$ cat src/rtl/prio_arbiter_rr.sv
// N-way arbiter with a registered grant that is held until acknowledged.
// mode=0 gives fixed priority (highest index wins).
// mode=1 gives round-robin, searching downward from a pointer with wrap-around.
module prio_arbiter_rr #(
  parameter  int N = 4,
  localparam int W = (N > 1) ? $clog2(N) : 1
) (
  input  logic         clk,
  input  logic         rst_n,
  input  logic [N-1:0] req,
  input  logic         mode,
  input  logic         ack,
  output logic         grant_valid,
  output logic [W-1:0] grant_idx,
  output logic [N-1:0] grant_onehot
);

  typedef enum logic {
    IDLE  = 1'b0,
    GRANT = 1'b1
  } state_t;

  localparam logic [W-1:0] PTR_RESET  = W'(N - 1);
  localparam logic [N-1:0] ONEHOT_ONE = N'(1);

  state_t       state_q, state_d;
  logic [W-1:0] ptr_q, ptr_d;
  logic         grant_valid_q, grant_valid_d;
  logic [W-1:0] grant_idx_q, grant_idx_d;
  logic [N-1:0] grant_onehot_q, grant_onehot_d;

  // An ack only counts while a grant is actually held.
  logic         ack_edge;
  // Pointer after serving the current grant: the served index gets lowest priority.
  logic [W-1:0] ptr_served;
  // Pointer value the winner search starts from at this edge.
  logic [W-1:0] ptr_use;
  logic         arb_point;
  logic [W-1:0] win_idx;

  assign ack_edge   = (state_q == GRANT) && ack;
  assign ptr_served = (grant_idx_q == '0) ? PTR_RESET : (grant_idx_q - W'(1));
  assign ptr_use    = ack_edge ? ptr_served : ptr_q;
  assign arb_point  = (state_q == IDLE) || ack_edge;

  // Winner selection: a pure function of req, mode and ptr_use.
  always_comb begin
    logic         found;
    int           pos_int;
    logic [W-1:0] pos;
    found   = 1'b0;
    pos_int = 0;
    pos     = '0;
    win_idx = '0;
    if (!mode) begin
      // Later (higher) indices overwrite earlier ones, so the highest set bit wins.
      for (int i = 0; i < N; i++) begin
        if (req[i]) begin
          win_idx = W'(i);
        end
      end
    end else begin
      // Search ptr, ptr-1, ..., 0, N-1, ..., ptr+1 and take the first set bit.
      for (int k = 0; k < N; k++) begin
        pos_int = int'(ptr_use) - k;
        if (pos_int < 0) begin
          pos_int = pos_int + N;
        end
        pos = W'(pos_int);
        if (!found && req[pos]) begin
          found   = 1'b1;
          win_idx = pos;
        end
      end
    end
  end

  // Next-state logic: hold the grant until ack, re-arbitrate at arbitration points.
  always_comb begin
    state_d        = state_q;
    ptr_d          = ptr_q;
    grant_valid_d  = grant_valid_q;
    grant_idx_d    = grant_idx_q;
    grant_onehot_d = grant_onehot_q;

    if (ack_edge) begin
      ptr_d = ptr_served;
    end

    if (arb_point) begin
      if (|req) begin
        state_d        = GRANT;
        grant_valid_d  = 1'b1;
        grant_idx_d    = win_idx;
        grant_onehot_d = ONEHOT_ONE << win_idx;
      end else begin
        state_d        = IDLE;
        grant_valid_d  = 1'b0;
        grant_idx_d    = '0;
        grant_onehot_d = '0;
      end
    end
  end

  // State and output registers; reset drops any held grant immediately.
  always_ff @(posedge clk) begin
    if (!rst_n) begin
      state_q        <= IDLE;
      ptr_q          <= PTR_RESET;
      grant_valid_q  <= 1'b0;
      grant_idx_q    <= '0;
      grant_onehot_q <= '0;
    end else begin
      state_q        <= state_d;
      ptr_q          <= ptr_d;
      grant_valid_q  <= grant_valid_d;
      grant_idx_q    <= grant_idx_d;
      grant_onehot_q <= grant_onehot_d;
    end
  end

  assign grant_valid  = grant_valid_q;
  assign grant_idx    = grant_idx_q;
  assign grant_onehot = grant_onehot_q;

endmodule

$ cat config.mk
export PLATFORM = asap7
export DESIGN_NAME = prio_arbiter_rr
export DESIGN_NICKNAME = d
export VERILOG_FILES = /design/src/rtl/prio_arbiter_rr.sv
export SDC_FILE = /design/constraint.sdc
export NUM_CORES = 1
export LEC_CHECK = 0
export ABC_AREA = 1
export BUFFER_PORTS_ARGS = -buffer_cell BUFx4_ASAP7_75t_R
export CAP_MARGIN = 20
export CORE_ASPECT_RATIO = 2
export CORE_MARGIN = 1
export CORE_UTILIZATION = 25
export CORNER = TC
export DETAILED_ROUTE_END_ITERATION = 12
export HOLD_SLACK_MARGIN = 12.0
export PLACE_DENSITY = 0.44
export SKIP_LAST_GASP = 1
export SLEW_MARGIN = 20
export SYNTH_ARGS = -nofsm -noshare
export SYNTH_HDL_FRONTEND = slang
export SYNTH_SLANG_ARGS = --single-unit
$ cat constraint.sdc
# times in ps, capacitances in fF
create_clock -name clk -period 900 [get_ports clk]
set_input_delay 45 -clock clk [delete_from_list [all_inputs] [get_ports clk]]
set_output_delay 45 -clock clk [all_outputs]
set_load 0.5 [all_outputs]
==> results of run 1 <==
## cell type report
cell class | count | area (µm²)
fillers | 307 | 39.8
inverters | 25 | 1.27
multi-input cells | 92 | 10.5
clock buffers | 4 | 0.379
repair buffers | 14 | 1.43
flip-flops and latches | 9 | 2.62
well taps | 80 | 2.33
## worst min path at each step
stage,from,to,slack (ps),depth (start not counted)
2_1_floorplan,rst_n,ptr_q[0],41,1
3_3_place_gp,grant_onehot[2],grant_onehot[2],71,3
3_5_place_dp,grant_onehot[2],grant_onehot[2],71,3
4_1_cts,rst_n,ptr_q[1],21,2
5_1_grt,rst_n,ptr_q[0],20,2
6_report,rst_n,ptr_q[0],21,2
## power groups by stage
stage | sequential [µW] | combinational, µW | clock, µW
2_1_floorplan | 14.3 | 19.7 | 0
3_3_place_gp | 14.6 | 23.3 | 0
3_5_place_dp | 14.6 | 23.1 | 0
4_1_cts | 14.3 | 23.2 | 11.4
5_1_grt | 14.4 | 24.3 | 11.9
6_report | 14.3 | 22.8 | 11.1
## cell families after synthesis
group / Yosys count / synth area share [%]
DFF: 9 / 17.7
AOI/OAI and AO/OA: 43 / 33.3
xor gates and xnor gates: 4 / 4.32
and+or+nand+nor: 45 / 32.9
buffers and inverters: 28 / 11.9
## routing by layer
layer | track usage [%] | share of wire [%] | vias to the layer above
M1 | - | - | 436
M2 | 7.90 | 41 | 553
M3 | 7.39 | 52 | 37
M4 | 1.09 | 5.0 | 8
M5 | 1.19 | 2.3 | 0
M6 | 0 | 0 | 0
M7 | 0 | 0 | -
## registers in the layout, summed over array words and instances (netlist names)
name and cells:
grant_onehot 4, ptr_q 2, grant_idx 2, grant_valid 1
## cells in the final DEF (no fill, tap or decap)
cell type,instances
AO21x1,1
AOI21x1,23
NAND2x2,5
OA21x2,3
INVx1,22
AND2x2,4
NAND3x2,1
NAND2x1,14
NOR2x2,4
DFFHQNx1,9
XOR2x2,3
XNOR2x2,1
AND3x1,1
OAI21x1,16
INVx5,1
INVx8,1
BUFx2,1
BUFx4,17
NOR2x1,13
NAND3x1,3
INVx2,1
## worst reg2reg max path, stage by stage (launching register included)
cell      delay, ps
DFFHQNx1         91
INVx5            22
NAND3x1          46
NAND2x2          28
XOR2x2           49
NAND2x1          12
AOI21x1          19
NAND2x1          17
INVx1            13
OAI21x1          11
AOI21x1          23
NOR2x1           25
NOR2x2           13
## through the flow
step	std cells	hold WS, ps	util, %	total power [µW]
5_1_grt	224	20.0	31.7	50.5
3_5_place_dp	220	70.6	31.1	37.8
4_1_cts	224	20.7	31.7	48.9
6_report	224	20.9	31.7	48.2
2_1_floorplan	129	41.1	-	34.0
3_3_place_gp	220	70.7	31.1	37.9
==> results.toml, run 1 <==
[pwr]
peakVddDrop_uv = 853
swShare_pct = 39.6
p_seq_share_pct = 29.7
p_leak_uw = 0.0133
clockPowerShare_pct = 23.0
p_int_uw = 29.1
share_comb_of_total_power_pct = 47.4
cellPowerDensity_nw_per_um2 = 2610
p_switching_uw = 19.1

[placement]
place_area_um2 = 18.1
io_buffers = 14
gp_congestion = 0.493
dp_hpwl_um = 228
place_ws_ps = 514

[route]
viasPerCell = 4.62
drc = 0
ant_nets = 0
wl_m2_um = 107
m4WireLength_um = 13
post_drt_wl_per_cell_um = 1.17
drtIter0Drc = 0
num_vias = 1034
wl_m3_um = 135
first_pass_iters = 1
wl_um = 262

[critical_path]
end_kind = "flop"
cp_cell_sequence = "INVx5 > NAND3x1 > NAND2x2 > XOR2x2 > NAND2x1 > AOI21x1 > NAND2x1 > INVx1 > OAI21x1 > AOI21x1 > NOR2x1 > NOR2x2"
cp.arrival_ps = 415
critical_path_class = "flop to flop"
crit_slowest_cell = "DFFHQNx1"
r2r_end = "grant_onehot[1]"
worstReg2RegStart = "grant_valid"
reg2reg_depth = 12
cp_top_family = "simple AND/OR/NAND/NOR gates"
crit_required_ps = 935
path_buf_inv = 2
crit_end = "grant_onehot[1]"
crit_cells = 12
cpPeakStageDelay_ps = 91
regToRegSetupSlack_ps = 520
cp_max_fo = 6
crit_start = "grant_valid"
critPathLaunchType = "flop"

[logic_synthesis]
ys_seq_area_share_pct = 17.7
synth_cell_types = 22
post-synth-top-count-cell = "AOI21x1"
synth_top_area_share_pct = 18.1
yosysTopAreaCell = "AOI21x1"
syn_area_um2 = 14.9
synth_nets = 137
synth_common_cells = "AOI21x1 (23), INVx1 (22), OAI21x1 (16)"
ys.flop_type = "DFFHQNx1"
synth-seq-cells = 9
yosys_warnings = 1
async_reset_ff_share_pct = 0
syn_inst = 129
avgSynthCellArea_um2 = 0.115
synth.area.top_cells = "AOI21x1 (18%), DFFHQNx1 (18%), OAI21x1 (13%), NAND2x1 (8.2%), NOR2x1 (7.7%)"

[sta]
worst-slew-pin-transition_ps = 107
layout_setup_ws_ps = 520
setup_violations = 0
min_period_ps = 380
relSlewSlack_pct = 66.6
report.final.slew_viol_count = 0
hold_viol = 0
finalCritPeriodShare_pct = 42.2
clock.fmax_ghz = 2.63
final.setup.tns_ps = 0
rsz0062_at_grt = "no"
fin_worst_skew_ps = 1.20

[grt]
grt_max_degree = 12
grt-ovfl-total = 0
grt_pass1_wl_um = 450
grt_use_total_pct = 3.62
grt_pass1_vias = 984

[status]
status = "finished clean"

[cts]
root_buffer = "BUFx4"
cts_resized = 0
cts_setup_buffers = 0
cts_made_buffers = 3
clkSlewWorstSetupHoldPaths_ps = 14
cts_num_sinks = 9
htreeDepth = 1
cts_buffer_depth = 2
insertion_delay_ps = 46
cts_tree = "done"
hold_buffers = 0

[floorplan]
dieArea_um2 = 96.1
initial_core_util_pct = 25.5
die_w_um = 7.45
rows = 40
io_pins = 15
die_h_um = 12.9
fp.coreArea_um2 = 58.3

[worst_hold_path]
hold_path.class = "primary input to flop"

[final_layout]
num_antenna_cells = 0
nets = 153
drive_gt1_share_pct = 29.2
syn_to_final_growth_pct = 24.5
finalInstanceArea_um2 = 18.5

[flow_run]
cap_viol_max_count = 0
(Power assumes the default switching activity.)
==> run 2, diff against run 1 <==
==> constraint.sdc (replaced) <==
# times in ps, capacitances in fF
create_clock -name clk -period 362 [get_ports clk]
set_input_delay 18.1 -clock clk [delete_from_list [all_inputs] [get_ports clk]]
set_output_delay 18.1 -clock clk [all_outputs]
set_load 0.5 [all_outputs]
==> run 2 against run 1 <==
- sequential share of layout area fell by 0.22 points
- fmax rose by 10%
- sequential cell count did not move
- combinational power grew to 2.6 times the previous value
- register-to-register slack got worse by 500 ps
- critical path type unchanged
- critical endpoint unchanged
- largest cell class unchanged
- largest power group unchanged
==> results.toml, run 2 (same netlist as run 1, synthesis figures left out) <==
[final_layout]
utilization_pct = 32.2
nets = 156
drive_gt1_share_pct = 30.6
nFillCells = 311
mostFrequentLayoutCell = "AOI21x1"
num_antenna_cells = 0
syn_to_final_growth_pct = 26.5
largest_reg_flops = 4
finalInstanceArea_um2 = 18.8
final_cell_mix = "AOI21x1 (23), INVx1 (22), BUFx4 (17)"

[placement]
place_area_um2 = 18.3
gp_congestion = 0.500
io_buffers = 14
dp_hpwl_um = 228

[route]
viasPerCell = 4.40
drtIter0Drc = 7
ant_nets = 0
wl_um = 259
drc = 0
first_pass_iters = 2
num_vias = 999
post_drt_wl_per_cell_um = 1.14

[flow_run]
cap_viol_max_count = 0

[cts]
cts_num_sinks = 9
cts_tree = "done"
cts_buffer_depth = 2
cts_resized = 0
htreeDepth = 1
cts_made_buffers = 3
hold_buffers = 2
insertion_delay_ps = 46
root_buffer = "BUFx4"
clkSlewWorstSetupHoldPaths_ps = 14
cts_setup_buffers = 0

[sta]
relSlewSlack_pct = 68.7
finalCritPeriodShare_pct = 95.2
fin_worst_skew_ps = 1.38
clock.fmax_ghz = 2.90
hold_viol = 0
min_period_ps = 345
final.setup.tns_ps = 0
worst-slew-pin-transition_ps = 100
report.final.slew_viol_count = 0
setup_violations = 0
rsz0062_at_grt = "no"

[grt]
grt_pass1_wl_um = 445
grt_use_total_pct = 3.57
grt_max_degree = 12
grt_pass1_vias = 1009
grt-ovfl-total = 0

[floorplan]
die_h_um = 12.9
rows = 40
io_pins = 15
dieArea_um2 = 96.1
initial_core_util_pct = 25.5
fp.coreArea_um2 = 58.3
die_w_um = 7.45

[status]
status = "finished clean"

[critical_path]
critPathLaunchType = "flop"
cpPeakStageDelay_ps = 53
cp.arrival_ps = 381
critical_path_class = "flop to flop"
crit_required_ps = 398
cp_max_fo = 6
crit_slowest_cell = "DFFHQNx1"
crit_start = "grant_valid"
reg2reg_depth = 13
cp_cell_sequence = "BUFx6f > INVx5 > NAND3x1 > NAND2x2 > XOR2x2 > NAND2x1 > AOI21x1 > NAND2x1 > INVx1 > OAI21x1 > AOI21x1 > NOR2x1 > NOR2x2"
end_kind = "flop"
worstReg2RegStart = "grant_valid"

[worst_hold_path]
hold_path.class = "primary input to flop"
min-delay-start = "rst_n"
hold_depth = 3

[pwr]
peakVddDrop_uv = 1950
cellPowerDensity_nw_per_um2 = 6430
p_leak_uw = 0.0136
[run 2: routing by layer]
metal,share of wire (%),wire length [µm],vias to the layer above,global-route usage (%)
M1,-,-,441,-
M2,43,111,526,7.81
M3,52,134,24,7.58
M4,3.5,9,8,0.838
M5,1.5,4,0,0.976
M6,0,0,0,0
M7,0,0,-,0
[run 2: critical path: cells and delay by family, from the launching register on]
kind / cells / cell delay [ps]
and+or+nand+nor: 6 / 129
DFF: 1 / 53
AOI/OAI and AO/OA: 3 / 52
buffers and inverters: 3 / 49
xor gates and xnor gates: 1 / 47
[run 2: path summary, 6_finish.rpt]
| check | to | slack, ps |
|---|---|---|
| min | grant_idx[0] | 19 |
| min reg2reg | grant_onehot[3] | 71 |
| max reg2reg | grant_onehot[1] | 17 |
| max | grant_onehot[1] | 17 |
[run 2: stage by stage]
step                      setup WS [ps]  total power, µW  cells  hold WS [ps]
after CTS                          13.3              122    227          19.3
final                              17.5              121    227          19.5
after global routing              0.252              126    227          19.1
after floorplan                    31.6             84.5    129          14.2
after detailed placement           8.70             94.3    221          44.4
after global placement             8.27             94.6    221          44.3
[run 2: cell type report]
type	count	area [µm²]	area share (%)
Tap cell	80	2.33	12.4
Multi-Input combinational cell	92	10.5	55.7
Sequential cell	9	2.62	14.0
Timing Repair Buffer	17	1.72	9.15
Clock buffer	4	0.379	2.02
Inverter	25	1.27	6.75
[run 2: power breakdown]
| part | switching [µW] | total, µW | internal [µW] | leakage, µW |
|---|---|---|---|---|
| Combinational | 35.9 | 58.4 | 22.5 | 0.0112 |
| Sequential | 1.84 | 34.9 | 33.1 | 0.00201 |
| Clock | 10.1 | 27.6 | 17.5 | 0.000426 |
==> run 3, diff against run 2 <==
--- a/config.mk
+++ b/config.mk
@@ -5,16 +5,14 @@
 export SDC_FILE = /design/constraint.sdc
 export NUM_CORES = 1
 export LEC_CHECK = 0
-export ABC_AREA = 1
 export BUFFER_PORTS_ARGS = -buffer_cell BUFx4_ASAP7_75t_R
 export CAP_MARGIN = 20
-export CORE_ASPECT_RATIO = 2
 export CORE_MARGIN = 1
 export CORE_UTILIZATION = 25
 export CORNER = TC
 export DETAILED_ROUTE_END_ITERATION = 12
 export HOLD_SLACK_MARGIN = 12.0
-export PLACE_DENSITY = 0.44
+export PLACE_DENSITY = 0.45
 export SKIP_LAST_GASP = 1
 export SLEW_MARGIN = 20
 export SYNTH_ARGS = -nofsm -noshare
==> run 3 against run 2 <==
- non-clock buffer count fell by 2
- clock skew increased by 2.2 ps
- sequential share of layout area is 6.9 points higher
- power decreased by 22%
- register-to-register slack improved by 40 ps
- die area decreased by 29%
- clock power is 14% higher
- sequential cell count stayed put
- largest cell class unchanged
- cell area is 33% lower
- area after synthesis is 34% lower
- first-iteration DRC count rose to 5.9 times the previous value
==> results.toml, run 3 <==
[grt]
grt_max_degree = 11
grt_pass1_wl_um = 332
grt-ovfl-total = 0
grt_pass1_vias = 732
grt_use_total_pct = 3.92

[final_layout]
nets = 105
final_cell_count_no_fill = 140
multi_input_area_um2 = 6.05
final_cell_mix = "BUFx4 (14), INVx1 (11), DFFHQNx1 (9)"
mostFrequentLayoutCell = "BUFx4"
largest_reg_flops = 4
nFillCells = 190
seq_area_um2 = 2.62
drive_gt1_share_pct = 41.7
num_antenna_cells = 0
syn_to_final_growth_pct = 29.0

[cts]
htreeDepth = 1
cts_tree = "done"
insertion_delay_ps = 40
clkSlewWorstSetupHoldPaths_ps = 22
hold_buffers = 1
cts_resized = 0
cts_made_buffers = 3
cts_setup_buffers = 0
cts_num_sinks = 9
root_buffer = "BUFx2"
cts_buffer_depth = 2

[pwr]
cellPowerDensity_nw_per_um2 = 7480
peakVddDrop_uv = 1210
p_leak_uw = 0.0102

[critical_path]
cp.arrival_ps = 341
critPathLaunchType = "flop"
cp_max_fo = 8
end_kind = "flop"
crit_required_ps = 398
critical_path_class = "flop to flop"

[placement]
gp_congestion = 0.463
dp_hpwl_um = 165
dp.cells = 135
io_buffers = 14

[floorplan]
fp.coreArea_um2 = 36.9
dieArea_um2 = 67.9
initial_core_util_pct = 26.4
die_w_um = 8.24
die_h_um = 8.24
io_pins = 15
rows = 22

[status]
status = "finished clean"

[route]
drtIter0Drc = 41
drc = 0
wl_m2_um = 85
wl_um = 202
ant_nets = 0
first_pass_iters = 2
post_drt_wl_per_cell_um = 1.44
m4WireLength_um = 13
wl_m3_um = 92
num_vias = 780
viasPerCell = 5.57

[logic_synthesis]
ys_seq_area_share_pct = 26.9
synth_common_cells = "INVx1 (11), DFFHQNx1 (9), OA21x2 (6)"
yosys_warnings = 1
synth-seq-cells = 9
post-synth-top-count-cell = "INVx1"
synth_nets = 87
synth.area.top_cells = "DFFHQNx1 (27%), OA21x2 (6.3%), INVx1 (4.9%), AO32x1 (4.8%), AO21x1 (4.5%)"
syn_area_um2 = 9.74
synth_cell_types = 29
async_reset_ff_share_pct = 0
avgSynthCellArea_um2 = 0.123
yosysTopAreaCell = "DFFHQNx1"
ys.flop_type = "DFFHQNx1"
syn_inst = 79
synth_top_area_share_pct = 26.9

[sta]
hold_viol = 0
fin_worst_skew_ps = 3.60
clock.fmax_ghz = 3.29
setup_violations = 0
worst-slew-pin-transition_ps = 103
min_period_ps = 304
whs_ps = 19.8
rsz0062_at_grt = "no"
report.final.slew_viol_count = 0
final.setup.tns_ps = 0
relSlewSlack_pct = 67.9
finalCritPeriodShare_pct = 84.1

[flow_run]
cap_viol_max_count = 0

[worst_hold_path]
hold_path.class = "primary input to flop"
run 3: changes by cell type after synthesis, sizes merged, moves of 4 or more:
| cell | before | now |
|---|---|---|
| INV | 25 | 13 |
| OAI21 | 16 | 1 |
| AO32 | 0 | 4 |
| AO21 | 1 | 6 |
| AOI21 | 23 | 3 |
| NAND2 | 19 | 3 |
| NOR2 | 17 | 5 |
| OR3 | 0 | 5 |
run 3: report_power, final:
| part | internal [µW] | total [µW] | switching, µW | leakage, µW |
|---|---|---|---|---|
| combinational | 14.7 | 27.6 | 12.9 | 0.00765 |
| clock | 20.0 | 31.5 | 11.5 | 0.000512 |
| sequential | 32.5 | 34.9 | 2.34 | 0.00202 |
run 3: final timing paths:
check,start,slack (ps),cells after the start,end
setup / recovery,grant_valid,58,6,grant_onehot[1]
hold / removal,ack,20,3,grant_idx[1]
setup reg to reg,grant_valid,58,6,grant_onehot[1]
hold reg to reg,grant_onehot[0],65,2,grant_onehot[0]
run 3: cell families (layout without fill, tap and decap cells):
logic type / after synthesis / count (layout) / synth area share [%]
AO/OA/AOI/OAI: 29 / 29 / 36.4
flip-flops: 9 / 9 / 26.9
XOR/XNOR: 1 / 1 / 1.65
buffers and inverters: 15 / 32 / 10.9
AND/OR/NAND/NOR: 25 / 25 / 24.1
run 3: critical path, cell delays in order, from the launching register on:
cell	delay, ps
DFFHQNx1	95
INVx8	18
AO21x2	33
OA211x2	36
OR5x1	54
AO21x1	32
AO32x1	32
run 3: area by class of cell:
type | instances | share of cell area [%]
Multi-Input combinational cell | 55 | 48.1
Sequential cell | 9 | 20.9
Timing Repair Buffer | 15 | 11.9
Tap cell | 44 | 10.2
Inverter | 13 | 5.45
Clock buffer | 4 | 3.36
run 3: through the flow:
stage	instance area, µm²	total power (µW)	utilization (%)	setup WS, ps
after CTS	12.6	94.9	34.1	58.5
after detailed placement	12.1	63.6	32.7	60.5
final	12.6	94.0	34.1	57.7
after floorplan	9.74	55.9	-	89.7
after global routing	12.6	97.4	34.1	51.4
after global placement	12.1	63.6	32.7	63.9
run 3: routing by layer:
layer / up-vias / share of wire, % / global-route usage (%)
M5: 0 / 4.5 / 1.48
M4: 10 / 6.4 / 1.90
M6: 0 / 0 / 0
M1: 323 / - / -
M2: 420 / 42 / 8.96
M3: 27 / 46 / 6.92
M7: - / 0 / 0
